<file path="config.mk">
export PLATFORM = asap7
export DESIGN_NAME = game_sequencer
export DESIGN_NICKNAME = d
export VERILOG_FILES = /design/src/rtl/game_pkg.sv /design/src/rtl/game_sequencer_tick_divider.sv /design/src/rtl/game_sequencer.sv
export SDC_FILE = /design/constraint.sdc
export NUM_CORES = 1
export LEC_CHECK = 0
export ABC_AREA = 1
export BUFFER_PORTS_ARGS = -buffer_cell BUFx3_ASAP7_75t_R
export CAP_MARGIN = 20
export CELL_PAD_IN_SITES_DETAIL_PLACEMENT = 1
export CELL_PAD_IN_SITES_GLOBAL_PLACEMENT = 2
export CORE_ASPECT_RATIO = 0.75
export CORE_MARGIN = 1.5
export CORE_UTILIZATION = 39
export CORNER = TC
export CTS_BUF_LIST = BUFx16f_ASAP7_75t_R
export DETAILED_ROUTE_END_ITERATION = 8
export PLACE_DENSITY_LB_ADDON = 0.1
export SETUP_SLACK_MARGIN = 40.0
export SYNTH_ARGS = -nofsm -noshare
export SYNTH_HDL_FRONTEND = slang
export SYNTH_SLANG_ARGS = --single-unit
</file>
<file path="constraint.sdc">
# times in ps, capacitances in fF
create_clock -name clk -period 460 [get_ports clk]
set_clock_uncertainty 15 [all_clocks]
set_input_delay 69 -clock clk [delete_from_list [all_inputs] [get_ports clk]]
set_output_delay 69 -clock clk [all_outputs]
set_load 10 [all_outputs]
</file>
<file path="src/rtl/game_pkg.sv">
// Shared state encodings and pacing arithmetic for the game run-control engine.
package game_pkg;

   typedef enum logic [1:0] {
      ST_IDLE  = 2'd0,
      ST_RUN   = 2'd1,
      ST_PAUSE = 2'd2,
      ST_OVER  = 2'd3
   } state_t;

   // Step period for a level, floored at the minimum; 64-bit so it never underflows.
   function automatic logic [63:0] period_of(
      input logic [63:0] lvl,
      input logic [63:0] base,
      input logic [63:0] min_clk,
      input logic [63:0] stp
   );
      logic [63:0] red;
      red = lvl * stp;
      if (red + min_clk >= base)
         return min_clk;
      return base - red;
   endfunction

   function automatic logic [63:0] max_level(
      input logic [63:0] base,
      input logic [63:0] min_clk,
      input logic [63:0] stp,
      input int          lw
   );
      logic [63:0] cap;
      logic [63:0] lim;
      cap = (64'd1 << lw) - 64'd1;
      if (base <= min_clk)
         lim = '0;
      else if (stp == '0)
         lim = cap;
      else
         lim = (base - min_clk) / stp;
      return (lim > cap) ? cap : lim;
   endfunction

endpackage

</file>
<file path="src/rtl/game_sequencer_tick_divider.sv">
// Programmable modulus counter; the >= terminal test keeps it safe when the
// period shrinks below the current count.
module tick_divider #(
   parameter int WIDTH = 24
) (
   input  logic             clk,
   input  logic             rst,
   input  logic             en,
   input  logic             clr,
   input  logic [WIDTH-1:0] period,
   output logic             tick
);

   logic [WIDTH-1:0] cnt;
   logic             term;

   assign term = ({1'b0, cnt} + {{WIDTH{1'b0}}, 1'b1}) >= {1'b0, period};
   assign tick = en & ~clr & term;

   always_ff @(posedge clk) begin
      if (rst || clr)
         cnt <= '0;
      else if (en)
         cnt <= term ? '0 : cnt + WIDTH'(1);
   end

endmodule

</file>
<file path="src/rtl/game_sequencer.sv">
// Run-control FSM, level-paced step divider, saturating score/level and
// seed capture for food placement.
module game_sequencer #(
   parameter int TICK_BASE_CLK    = 12000000,
   parameter int TICK_MIN_CLK     = 3000000,
   parameter int SPEED_STEP_CLK   = 1000000,
   parameter int POINTS_PER_LEVEL = 5,
   parameter int SCORE_WIDTH      = 10,
   parameter int LEVEL_WIDTH      = 4,
   parameter int RAND_WIDTH       = $clog2(TICK_BASE_CLK)
) (
   input  logic                   clk,
   input  logic                   rst,
   input  logic                   start,
   input  logic                   pause,
   input  logic                   food_eaten,
   input  logic                   collision,
   output logic                   step,
   output logic [1:0]             state,
   output logic [SCORE_WIDTH-1:0] score,
   output logic [LEVEL_WIDTH-1:0] level,
   output logic [RAND_WIDTH-1:0]  seed
);

   import game_pkg::*;

   localparam int PW  = $clog2(TICK_BASE_CLK + 1);
   localparam int PLW = (POINTS_PER_LEVEL > 1) ? $clog2(POINTS_PER_LEVEL) : 1;

   localparam logic [LEVEL_WIDTH-1:0] MAX_LEVEL = LEVEL_WIDTH'(max_level(
      64'(TICK_BASE_CLK), 64'(TICK_MIN_CLK), 64'(SPEED_STEP_CLK), LEVEL_WIDTH));

   localparam logic [PLW-1:0] PL_LAST = PLW'(POINTS_PER_LEVEL - 1);
   localparam logic [RAND_WIDTH-1:0] RND_LAST = RAND_WIDTH'(TICK_BASE_CLK - 1);

   state_t          st;
   logic            run;
   logic            tick;
   logic [PW-1:0]   period;
   logic [PLW-1:0]  plvl;
   logic [RAND_WIDTH-1:0] rnd;

   assign run   = (st == ST_RUN);
   assign state = st;

   assign period = PW'(period_of(64'(level), 64'(TICK_BASE_CLK),
                                 64'(TICK_MIN_CLK), 64'(SPEED_STEP_CLK)));

   tick_divider #(
      .WIDTH(PW)
   ) u_div (
      .clk    (clk),
      .rst    (rst),
      .en     (run),
      .clr    (start),
      .period (period),
      .tick   (tick)
   );

   always_ff @(posedge clk) begin
      if (rst)
         rnd <= '0;
      else
         rnd <= (rnd == RND_LAST) ? '0 : rnd + RAND_WIDTH'(1);
   end

   always_ff @(posedge clk) begin
      if (rst) begin
         st    <= ST_IDLE;
         step  <= 1'b0;
         score <= '0;
         level <= '0;
         plvl  <= '0;
         seed  <= '0;
      end else begin
         // No strobe on any edge that leaves RUN or restarts the game.
         step <= tick & ~start & ~collision & ~pause;
         if (start) begin
            st    <= ST_RUN;
            score <= '0;
            level <= '0;
            plvl  <= '0;
            seed  <= rnd;
         end else begin
            unique case (st)
               ST_RUN: begin
                  if (collision) begin
                     st <= ST_OVER;
                  end else if (pause) begin
                     st <= ST_PAUSE;
                  end else if (food_eaten) begin
                     seed <= rnd;
                     if (score != '1)
                        score <= score + SCORE_WIDTH'(1);
                     if (plvl == PL_LAST) begin
                        plvl <= '0;
                        if (level < MAX_LEVEL)
                           level <= level + LEVEL_WIDTH'(1);
                     end else begin
                        plvl <= plvl + PLW'(1);
                     end
                  end
               end
               ST_PAUSE: begin
                  if (pause)
                     st <= ST_RUN;
               end
               default: ;
            endcase
         end
      end
   end

endmodule

</file>
==> key figures, run 1 <==
Worst setup path
  – CP Capture Type: flip-flop
  – Cell breakdown of the critical path: NOR2x2 > NAND2x2 > INVx1 > NAND2x1 > NOR2x2 > NAND2x2 > BUFx3 > NAND3x1 > NAND2x1 > AOI21x1 > INVx1 > OAI21x1 > AOI21x1 > NAND2x2 > BUFx6f > AOI21x1
  – Setup CP Type: reg2reg
  – CP Launch Type: flip-flop
  – CP max-delay cell: DFFHQNx1
  – CP Data Required Time: 476 ps
  – R2r setup slk: around 45 ps
  – Worst R2R Path Depth: 16
  – Worst Path Arrival: 431 ps
  – Crit Path Max Fanout: 7
  – Slowest stage delay, CP: 65 ps
  – R2R Path End: u_div.cnt[23]
  – RR Startpoint: u_div.cnt[4]

Yosys
  – Synth area leaders: DFFHQNx1, NAND2x1, AOI21x1, NOR2x1, INVx1
  – Syn_nets: 708
  – Cell count after synthesis: approximately 700
  – Avg Cell Area, Syn: 0.117 um^2
  – Synth Warn #: 1
  – Cell taking the most area after synthesis: DFFHQNx1
  – Flops & latches, synth: 92
  – Area share of the largest cell type after synthesis: around a third
  – Distinct cells, synth: 37
  – Mapped cell area: just over 80 um^2
  – Seq/Total Area, Yosys: 32.5%

Global route
  – Largest net degree at the start of global routing: 49
  – First-pass GRT wire length: roughly 2.8 mm
  – Total grt overflow: 0
  – Total GRT Usage: 6.92%
  – Vias in the first global route: 5,601

STA
  – Max_slew headroom: 45.9%
  – Final period utilization: 90.3%
  – Setup tns final: 0 ps
  – Final slew viol count: 0
  – Final worst-path setup slack: 44.8 ps
  – Max Freq: 2410 MHz
  – Final setup violating endpoints: 0
  – Worst-Margin Slew: between 150 and 200 ps
  – Min cycle time layout: 415 ps
  – RSZ-0062 raised after global routing: yes
  – Final Hold Fails: 0

CTS
  – Worst-Skew Late Latency: 50 ps
  – Num CTS Buffers: 9
  – H-Tree Depth: 3
  – Clock Sinks: 92
  – Clock Path Buffers: 2
  – Worst-path clk slew: 14 ps
  – CTS tree: done
  – Clk Tree Root Cell: BUFx16f

Flow run
  – Maxcap violations: 0

Floorplanning
  – Core box area: roughly 210 um^2
  – Initial Utilization: 39.6%
  – Die Span Y: 15.6 um
  – Die Wd: 19.8 um
  – FP Rows: 46
  – Die ar.: 308 um^2
  – # IOs: 47

Status
  – Run status: completed

Drt
  – DR WL M4: 107 um
  – Total Wirelength: 1.75 mm
  – Via/cell ratio: 6.79
  – M2 Wirelength: around 850 um
  – DR pass1 iterations: 3
  – ANT nets after route: 0
  – DR iter-0 viols: 136
  – Length of routed M3 wiring: 759 um
  – # DRC: 0
  – Avg WL per Cell: 2.03 um
  – Vias: 5,852

Min path
  – HP Start: score[4]
  – HP Class: reg2reg
  – Hold Path Depth: 1
  – Hold worst-path end: score[4]

Place
  – Cells after DPL: 823
  – Routability cong.: 0.562
  – Dpl ws: about 14 ps
  – Area after DPL: 87.5 um^2
  – Port Buffers: 46
  – Detailed Place HPWL: 1.33 mm

Layout
  – Post-route insts no fill: 862
  – Nets: 771
  – Share of layout cells above drive strength 1: 28.6%
  – Final instance area: 93.9 um^2
  – P&R area growth vs syn: 13.9%
  – N_diodes: 0

Power
  – Leak: a little over 90 nW
  – Peak supply drop: 2.45 mV
  – Power Dens Cells: 6080 mW/mm^2
cells in the mapped netlist:
library cell,instances
OAI21x1,29
NAND2x1,87
NOR2x2,11
AND5x1,4
BUFx6f,1
AND3x1,46
NOR3x1,2
OR4x1,1
NAND3x1,10
MAJx3,1
XNOR2x2,2
BUFx3,1
OR5x1,1
AND3x2,1
OA21x2,22
INVx2,2
BUFx4,2
AND4x1,2
XOR2x2,9
AOI21x1,49
INVx5,1
DFFHQNx1,92
NAND2x2,12
NOR2x1,63
AO21x1,33
AO221x1,2
NAND3x2,1
OR2x2,1
BUFx2,19
AND2x2,28
AOI22x1,1
OA211x2,30
OR3x1,9
AOI211x1,2
BUFx12f,2
AND2x4,2
INVx1,121
registers in the layout (all words and copies together) (netlist names):
register,count
u_div.cnt,24
plvl,3
rnd,24
level,4
seed,24
step,1
state,2
score,10
timing repair:
action | CTS | global route
gates cloned | 0 | 1
setup buffers | 7 | 15
resized for setup | 3 | 10
setup endpoints to repair | 24 | 26
pin swaps | 4 | 18
hold buffers | 0 | 0
kinds of logic after synthesis:
family | Yosys count | share of synthesized area (%)
xor+xnor | 11 | 2.14
buf+inv | 149 | 9.53
simple gates | 281 | 33.1
compound gates | 168 | 22.5
flops | 92 | 32.5
fa+ha+maj | 1 | 0.177
final cells by class:
type	instances	area, um^2
Timing Repair Buffer	77	6.94
Clock inverter	6	0.846
Inverter	124	5.54
Clock buffer	10	3.21
Multi-Input combinational cell	461	47.9
Fill cell	1374	114
Sequential cell	92	26.8
Tap cell	92	2.68
worst max-delay path: cells and delay by family (launching register included):
| kind | cells | cell delay (ps) |
|---|---|---|
| and+or+nand+nor | 8 | 165 |
| buffers and inverters | 4 | 78 |
| DFF | 1 | 65 |
| AOI/OAI and AO/OA | 4 | 67 |
metrics by stage:
| stage | hold slack (ps) | total power [mW] | util, % |
|---|---|---|---|
| finish | 38.2 | 0.571 | 45.2 |
| global route | 40.7 | 0.584 | 45.2 |
| CTS | 38.6 | 0.575 | 44.4 |
| detailed placement | 38.5 | 0.309 | 42.1 |
| global placement | 37.8 | 0.308 | 42.1 |
| floorplan | 36.4 | 0.299 | - |
metal layers:
layer / up-vias / GRT usage (%) / part of all wire [%]
M6: 0 / 0 / 0
M7: - / 0 / 0
M1: 2381 / - / -
M4: 33 / 2.21 / 6.1
M3: 196 / 12.6 / 43
M2: 3242 / 17.7 / 48
M5: 0 / 1.18 / 1.8
how the worst max path moves through the flow:
stage               slack [ps]         start             to  cells after the start
floorplan                   42  u_div.cnt[0]           step                     12
global placement            23  u_div.cnt[0]   u_div.cnt[9]                     15
detailed placement          14  u_div.cnt[0]   u_div.cnt[9]                     15
CTS                         43  u_div.cnt[4]   u_div.cnt[2]                     15
global route                32  u_div.cnt[4]  u_div.cnt[23]                     16
finish                      45  u_div.cnt[4]  u_div.cnt[23]                     16
where the power goes:
group / total (mW) / internal [mW] / switching [mW]
logic: 0.0554 / 0.0171 / 0.0383
registers: 0.247 / 0.244 / 0.00289
clock network: 0.269 / 0.158 / 0.111
cells in the final DEF, fill, tap and decap left out, drive strengths merged:
master   instances
NOR3             2
AOI21           49
AND5             4
MAJ              1
OAI21           29
OA211           30
AOI211           2
OR3              9
AND2            30
XNOR2            2
OR2              1
XOR2             9
BUF             87
INV            129
AO21            33
OA21            22
NAND2           99
AO221            2
OR4              1
CKINVDC          1
AND3            47
AOI22            1
NAND3           11
DFFHQN          92
OR5              1
NOR2            74
AND4             2
Power figures use the tool's default switching activity.
==> run 2, diff against run 1 <==
--- a/config.mk
+++ b/config.mk
@@ -6,7 +6,7 @@
 export NUM_CORES = 1
 export LEC_CHECK = 0
 export ABC_AREA = 1
-export BUFFER_PORTS_ARGS = -buffer_cell BUFx3_ASAP7_75t_R
+export BUFFER_PORTS_ARGS = -buffer_cell BUFx2_ASAP7_75t_R
 export CAP_MARGIN = 20
 export CELL_PAD_IN_SITES_DETAIL_PLACEMENT = 1
 export CELL_PAD_IN_SITES_GLOBAL_PLACEMENT = 2
==> key figures, run 2 (synthesis gave the netlist of run 1 again) <==
Status
  – Run status: completed

Worst setup path
  – Worst R2R Path Depth: 12 (-4)
  – CP Data Required Time: 483 ps (+7 ps)
  – CP Capture Type: flip-flop
  – Cell breakdown of the critical path: INVx1 > AND3x1 > AND2x2 > NAND2x2 > NOR2x1 > NOR2x2 > XOR2x2 > AND3x1 > AOI21x1 > NAND2x2 > BUFx6f > AOI21x1
  – CP Depth: 12 (-4)
  – CP Launch Type: flip-flop
  – Cell family with most CP delay: simple AND/OR/NAND/NOR gates
  – CP max-delay cell: DFFHQNx2
  – Setup CP Type: reg2reg
  – Worst Path Arrival: 430 ps (about the same)
  – Crit path buffers/inverters: 2 (-2)
  – Slowest stage delay, CP: 74 ps (+9 ps)
  – Crit Path Max Fanout: 12 (+5)

STA
  – Worst-Margin Slew: 171 ps (-2.32 ps)
  – Final period utilization: 88.4% (-1.9 points)
  – Final slew viol count: 0 (unchanged)
  – Min cycle time layout: 407 ps (-8.67 ps)
  – Max Freq: 2460 MHz (+2.1%)
  – RSZ-0062 raised after global routing: no
  – Final Hold Fails: 0 (unchanged)
  – Final setup violating endpoints: 0 (unchanged)
  – Setup tns final: 0 ps (unchanged)
  – Max_slew headroom: 46.7% (+0.73 points)
  – Worst Hold Margin: 37.7 ps (-0.516 ps)

Floorplanning
  – Core box area: 208 um^2 (unchanged)
  – FP Rows: 46 (unchanged)
  – Die ar.: 308 um^2 (unchanged)
  – Initial Utilization: 39.6% (unchanged)
  – # IOs: 47 (unchanged)
  – Die Span Y: 15.6 um (unchanged)
  – Die Wd: 19.8 um (unchanged)

Layout
  – Core Util, Final: 44.6% (-0.58 points)
  – Filler Cell Count: 1,366 (-0.58%)
  – Share of layout cells above drive strength 1: 27.9% (-0.66 points)
  – Most frequent cells in the layout: INVx1, DFFHQNx1, NAND2x1
  – P&R area growth vs syn: 12.5%
  – N_diodes: 0 (unchanged)
  – Nets: 765 (-0.78%)
  – Commonest non-fill, non-tap cell in the layout: INVx1
  – Top Registers: rnd: 24 flops, seed: 24 flops, u_div.cnt: 24 flops

CTS
  – Worst-Skew Late Latency: 50 ps (about the same)
  – Clock Path Buffers: 2 (unchanged)
  – Num CTS Buffers: 9 (unchanged)
  – Worst-path clk slew: 14 ps (about the same)
  – Clk Tree Root Cell: BUFx16f
  – H-Tree Depth: 3 (unchanged)
  – Clock Sinks: 92 (unchanged)
  – CTS tree: done

Drt
  – ANT nets after route: 0 (unchanged)
  – DR iter-0 viols: 90 (-34%)
  – # DRC: 0 (unchanged)
  – DR pass1 iterations: 4 (+1)
  – Total Wirelength: 1.75 mm (+0.40%)
  – Vias: 5,826 (-0.44%)
  – Avg WL per Cell: 2.05 um (+1.2%)
  – Via/cell ratio: 6.81 (+0.37%)

Power
  – Peak supply drop: 2.48 mV (+1.2%)
  – Leak: 88.5 nW (-4.5%)
  – Total Power: 563 uW (-1.5%)
  – Power Dens Cells: 6070 mW/mm^2 (-0.18%)

Global route
  – Largest net degree at the start of global routing: 49 (unchanged)
  – Total GRT Usage: 6.98% (+0.052 points)
  – First-pass GRT wire length: 2.79 mm (+0.14%)
  – Vias in the first global route: 5,513 (-1.6%)
  – Total grt overflow: 0 (unchanged)

Min path
  – Hold Path Depth: 1 (unchanged)
  – HP Class: reg2reg

Place
  – Detailed Place HPWL: 1.34 mm (+0.76%)
  – Port Buffers: 46 (unchanged)
  – Routability cong.: 0.564 (+0.43%)

Flow run
  – Maxcap violations: 0 (unchanged)
-- run 2: worst paths after layout --
path	from	end	slack, ps
setup / recovery	u_div.cnt[13]	u_div.cnt[1]	53
hold / removal	score[4]	score[4]	38
setup reg to reg	u_div.cnt[13]	u_div.cnt[1]	53
hold reg to reg	score[4]	score[4]	38
-- run 2: final cells by class --
cell class,count,area [um^2],share of cell area [%]
multi-input cells,461,47.8,51.6
inverters,124,5.54,5.97
clock inverters,5,0.919,0.991
clock buffers,10,3.21,3.46
flip-flops and latches,92,26.8,28.9
well taps,92,2.68,2.89
repair buffers,71,5.72,6.16
-- run 2: timing repair --
| action | 4_1_cts | 5_1_grt |
|---|---|---|
| pin swaps | 2 | 9 |
| hold buffers | 0 | 0 |
| setup buffers | 6 | 10 |
| gates resized for setup | 0 | 9 |
| setup endpoints to repair | 24 | 30 |
| hold endpoints to repair | 0 | 0 |
-- run 2: report_power, final --
part	internal (mW)	leakage, nW	total [mW]	switching (mW)
clock	0.156	5.72	0.262	0.106
combinational	0.0156	62.4	0.0539	0.0383
sequential	0.245	20.4	0.247	0.00284
-- run 2: metal layers --
layer	GRT usage (%)	wire length, um	vias to the layer above
M7	0	0	-
M6	0	0	0
M3	11.9	736	183
M1	-	-	2368
M5	1.51	37	0
M2	18.5	862	3244
M4	2.21	117	31
-- run 2: per-stage QoR --
step                std cells  setup WS (ps)  area [um^2]
CTS                       845           40.1         91.6
floorplan                 702           42.1         82.4
finish                    855           53.5         92.7
global placement          824           24.5         87.0
global route              855           39.9         92.7
detailed placement        824           17.1         87.0
==> run 3, diff against run 2 <==
--- a/config.mk
+++ b/config.mk
@@ -16,7 +16,7 @@
 export CORNER = TC
 export CTS_BUF_LIST = BUFx16f_ASAP7_75t_R
 export DETAILED_ROUTE_END_ITERATION = 8
-export PLACE_DENSITY_LB_ADDON = 0.1
+export PLACE_DENSITY_LB_ADDON = 0.12
 export SETUP_SLACK_MARGIN = 40.0
 export SYNTH_ARGS = -nofsm -noshare
 export SYNTH_HDL_FRONTEND = slang
==> key figures, run 3 (synthesis gave the netlist of run 1 again) <==
Drt
  – Via/cell ratio: 6.86 (+0.63%)
  – Avg WL per Cell: 2.09 um (+1.9%)
  – # DRC: 0 (unchanged)
  – Total Wirelength: 1.81 mm (+3.1%)
  – Length of routed M3 wiring: 785 um (+6.7%)
  – M2 Wirelength: 872 um (+1.2%)
  – DR pass1 iterations: 3 (-1)
  – Vias: 5,931 (+1.8%)
  – ANT nets after route: 0 (unchanged)
  – DR WL M4: 121 um (+3.4%)
  – DR iter-0 viols: 94 (+4.4%)

Layout
  – P&R area growth vs syn: 13.8%
  – Footprint of the multi-input gates: 48.0 um^2 (+0.46%)
  – Nets: 774 (+1.2%)
  – Final instance area: 93.9 um^2 (+1.2%)
  – Core Util, Final: 45.1% (+0.54 points)
  – FF+latch area: 26.8 um^2 (about the same)
  – Most frequent cells in the layout: INVx1, DFFHQNx1, NAND2x1
  – Commonest non-fill, non-tap cell in the layout: INVx1
  – Top Registers: rnd: 24 flops, seed: 24 flops, u_div.cnt: 24 flops
  – Share of layout cells above drive strength 1: 28.8% (+0.93 points)
  – Filler Cell Count: 1,382 (+1.2%)
  – N_diodes: 0 (unchanged)

Floorplanning
  – Core box area: 208 um^2 (unchanged)
  – FP Rows: 46 (unchanged)
  – Die Span Y: 15.6 um (unchanged)
  – Die ar.: 308 um^2 (unchanged)
  – Initial Utilization: 39.6% (unchanged)
  – Die Wd: 19.8 um (unchanged)
  – # IOs: 47 (unchanged)

STA
  – Worst-Margin Slew: 185 ps (+14.7 ps)
  – Final Hold Fails: 0 (unchanged)
  – Final slew viol count: 0 (unchanged)
  – Max Freq: 2460 MHz (-0.15%)
  – Max_slew headroom: 42.1% (-4.6 points)
  – Min cycle time layout: 407 ps (+0.614 ps)
  – Final worst-path setup slack: 52.9 ps (-0.614 ps)
  – Final period utilization: 88.5% (+0.13 points)
  – Setup tns final: 0 ps (unchanged)
  – Final setup violating endpoints: 0 (unchanged)
  – RSZ-0062 raised after global routing: yes

Status
  – Run status: completed

Worst setup path
  – CP Launch Type: flip-flop
  – R2r setup slk: 53 ps (about the same)
  – Setup CP Type: reg2reg
  – Worst R2R Path Depth: 17 (+5)
  – Crit Path Max Fanout: 6 (-6)
  – RR Startpoint: u_div.cnt[0]
  – R2R Path End: u_div.cnt[6]
  – Worst Path Arrival: 421 ps (-8 ps)
  – CP Data Required Time: 474 ps (-9 ps)
  – CP Capture Type: flip-flop

Min path
  – HP Class: reg2reg
  – Hold Path Depth: 1 (unchanged)
  – Hold worst-path end: score[4]
  – HP Start: score[4]

Power
  – Total Power: 579 uW (+2.7%)
  – Power Dens Cells: 6160 mW/mm^2 (+1.5%)
  – Leak: 91.1 nW (+3.0%)
  – Peak supply drop: 2.41 mV (-2.8%)

Place
  – Routability cong.: 0.556 (-1.5%)
  – Detailed Place HPWL: 1.36 mm (+1.5%)
  – Dpl ws: 17.2 ps (+0.131 ps)
  – Port Buffers: 46 (unchanged)
  – Area after DPL: 87.0 um^2 (about the same)

Flow run
  – Maxcap violations: 0 (unchanged)

Global route
  – Total GRT Usage: 7.15% (+0.18 points)
  – First-pass GRT wire length: 2.84 mm (+1.9%)
  – Vias in the first global route: 5,503 (-0.18%)
  – Largest net degree at the start of global routing: 49 (unchanged)
  – Total grt overflow: 0 (unchanged)

CTS
  – Num CTS Buffers: 9 (unchanged)
  – H-Tree Depth: 3 (unchanged)
  – Clk Tree Root Cell: BUFx16f
  – Clock Path Buffers: 2 (unchanged)
  – Clock Sinks: 92 (unchanged)
  – Worst-path clk slew: 13 ps (about the same)
  – Worst-Skew Late Latency: 51 ps (+2 ps)
  – CTS tree: done
[run 3: power breakdown]
part / internal, mW / switching [mW] / leakage [nW]
clock network: 0.169 / 0.107 / 6.15
registers: 0.244 / 0.00280 / 20.3
logic: 0.0159 / 0.0384 / 64.6
[run 3: critical path, stage by stage, from the launching register on]
cell and delay (ps):
DFFHQNx1 62, NOR2x2 21, NAND2x2 15, NOR2x2 23, BUFx6f 23, NAND2x2 10, INVx2 12, BUFx4f 22
AND3x1 28, OAI21x1 15, NAND2x2 20, NOR2x2 12, NAND2x1 13, NOR2x1 14, OAI21x1 14, NAND2x2 21
BUFx6f 26, AOI21x1 14
[run 3: worst max path at each step]
stage	start	end	slack (ps)	cells after the start
after global routing	u_div.cnt[5]	u_div.cnt[8]	39	15
after floorplan	u_div.cnt[0]	step	42	12
final	u_div.cnt[0]	u_div.cnt[6]	53	17
after global placement	u_div.cnt[0]	u_div.cnt[6]	26	15
after CTS	u_div.cnt[2]	u_div.cnt[6]	40	16
after detailed placement	u_div.cnt[0]	u_div.cnt[6]	17	15
[run 3: through the flow]
stage | hold WS (ps) | std cells
finish | 39.5 | 865
global route | 41.5 | 865
CTS | 39.3 | 849
detailed placement | 38.5 | 825
global placement | 37.9 | 825
floorplan | 36.4 | 702
[run 3: area by class of cell]
| class | instances | share of cell area, % |
|---|---|---|
| well taps | 92 | 2.86 |
| inverters | 124 | 5.89 |
| flip-flops and latches | 92 | 28.6 |
| clock buffers | 11 | 3.76 |
| repair buffers | 80 | 7.02 |
| multi-input cells | 461 | 51.2 |
| clock inverters | 5 | 0.699 |
[run 3: metal layers]
metal | GRT usage, % | part of all wire [%] | vias up
M7 | 0 | 0 | -
M6 | 0 | 0 | 0
M5 | 1.18 | 1.7 | 0
M4 | 2.38 | 6.7 | 33
M3 | 12.7 | 43 | 211
M2 | 18.7 | 48 | 3300
M1 | - | - | 2387
[run 3: what timing repair did]
action | in CTS | in global routing
setup buffers | 8 | 14
gates cloned | 0 | 2
pin swaps | 2 | 13
resized for setup | 0 | 15
hold buffers | 0 | 0
endpoints found under the setup margin | 24 | 25
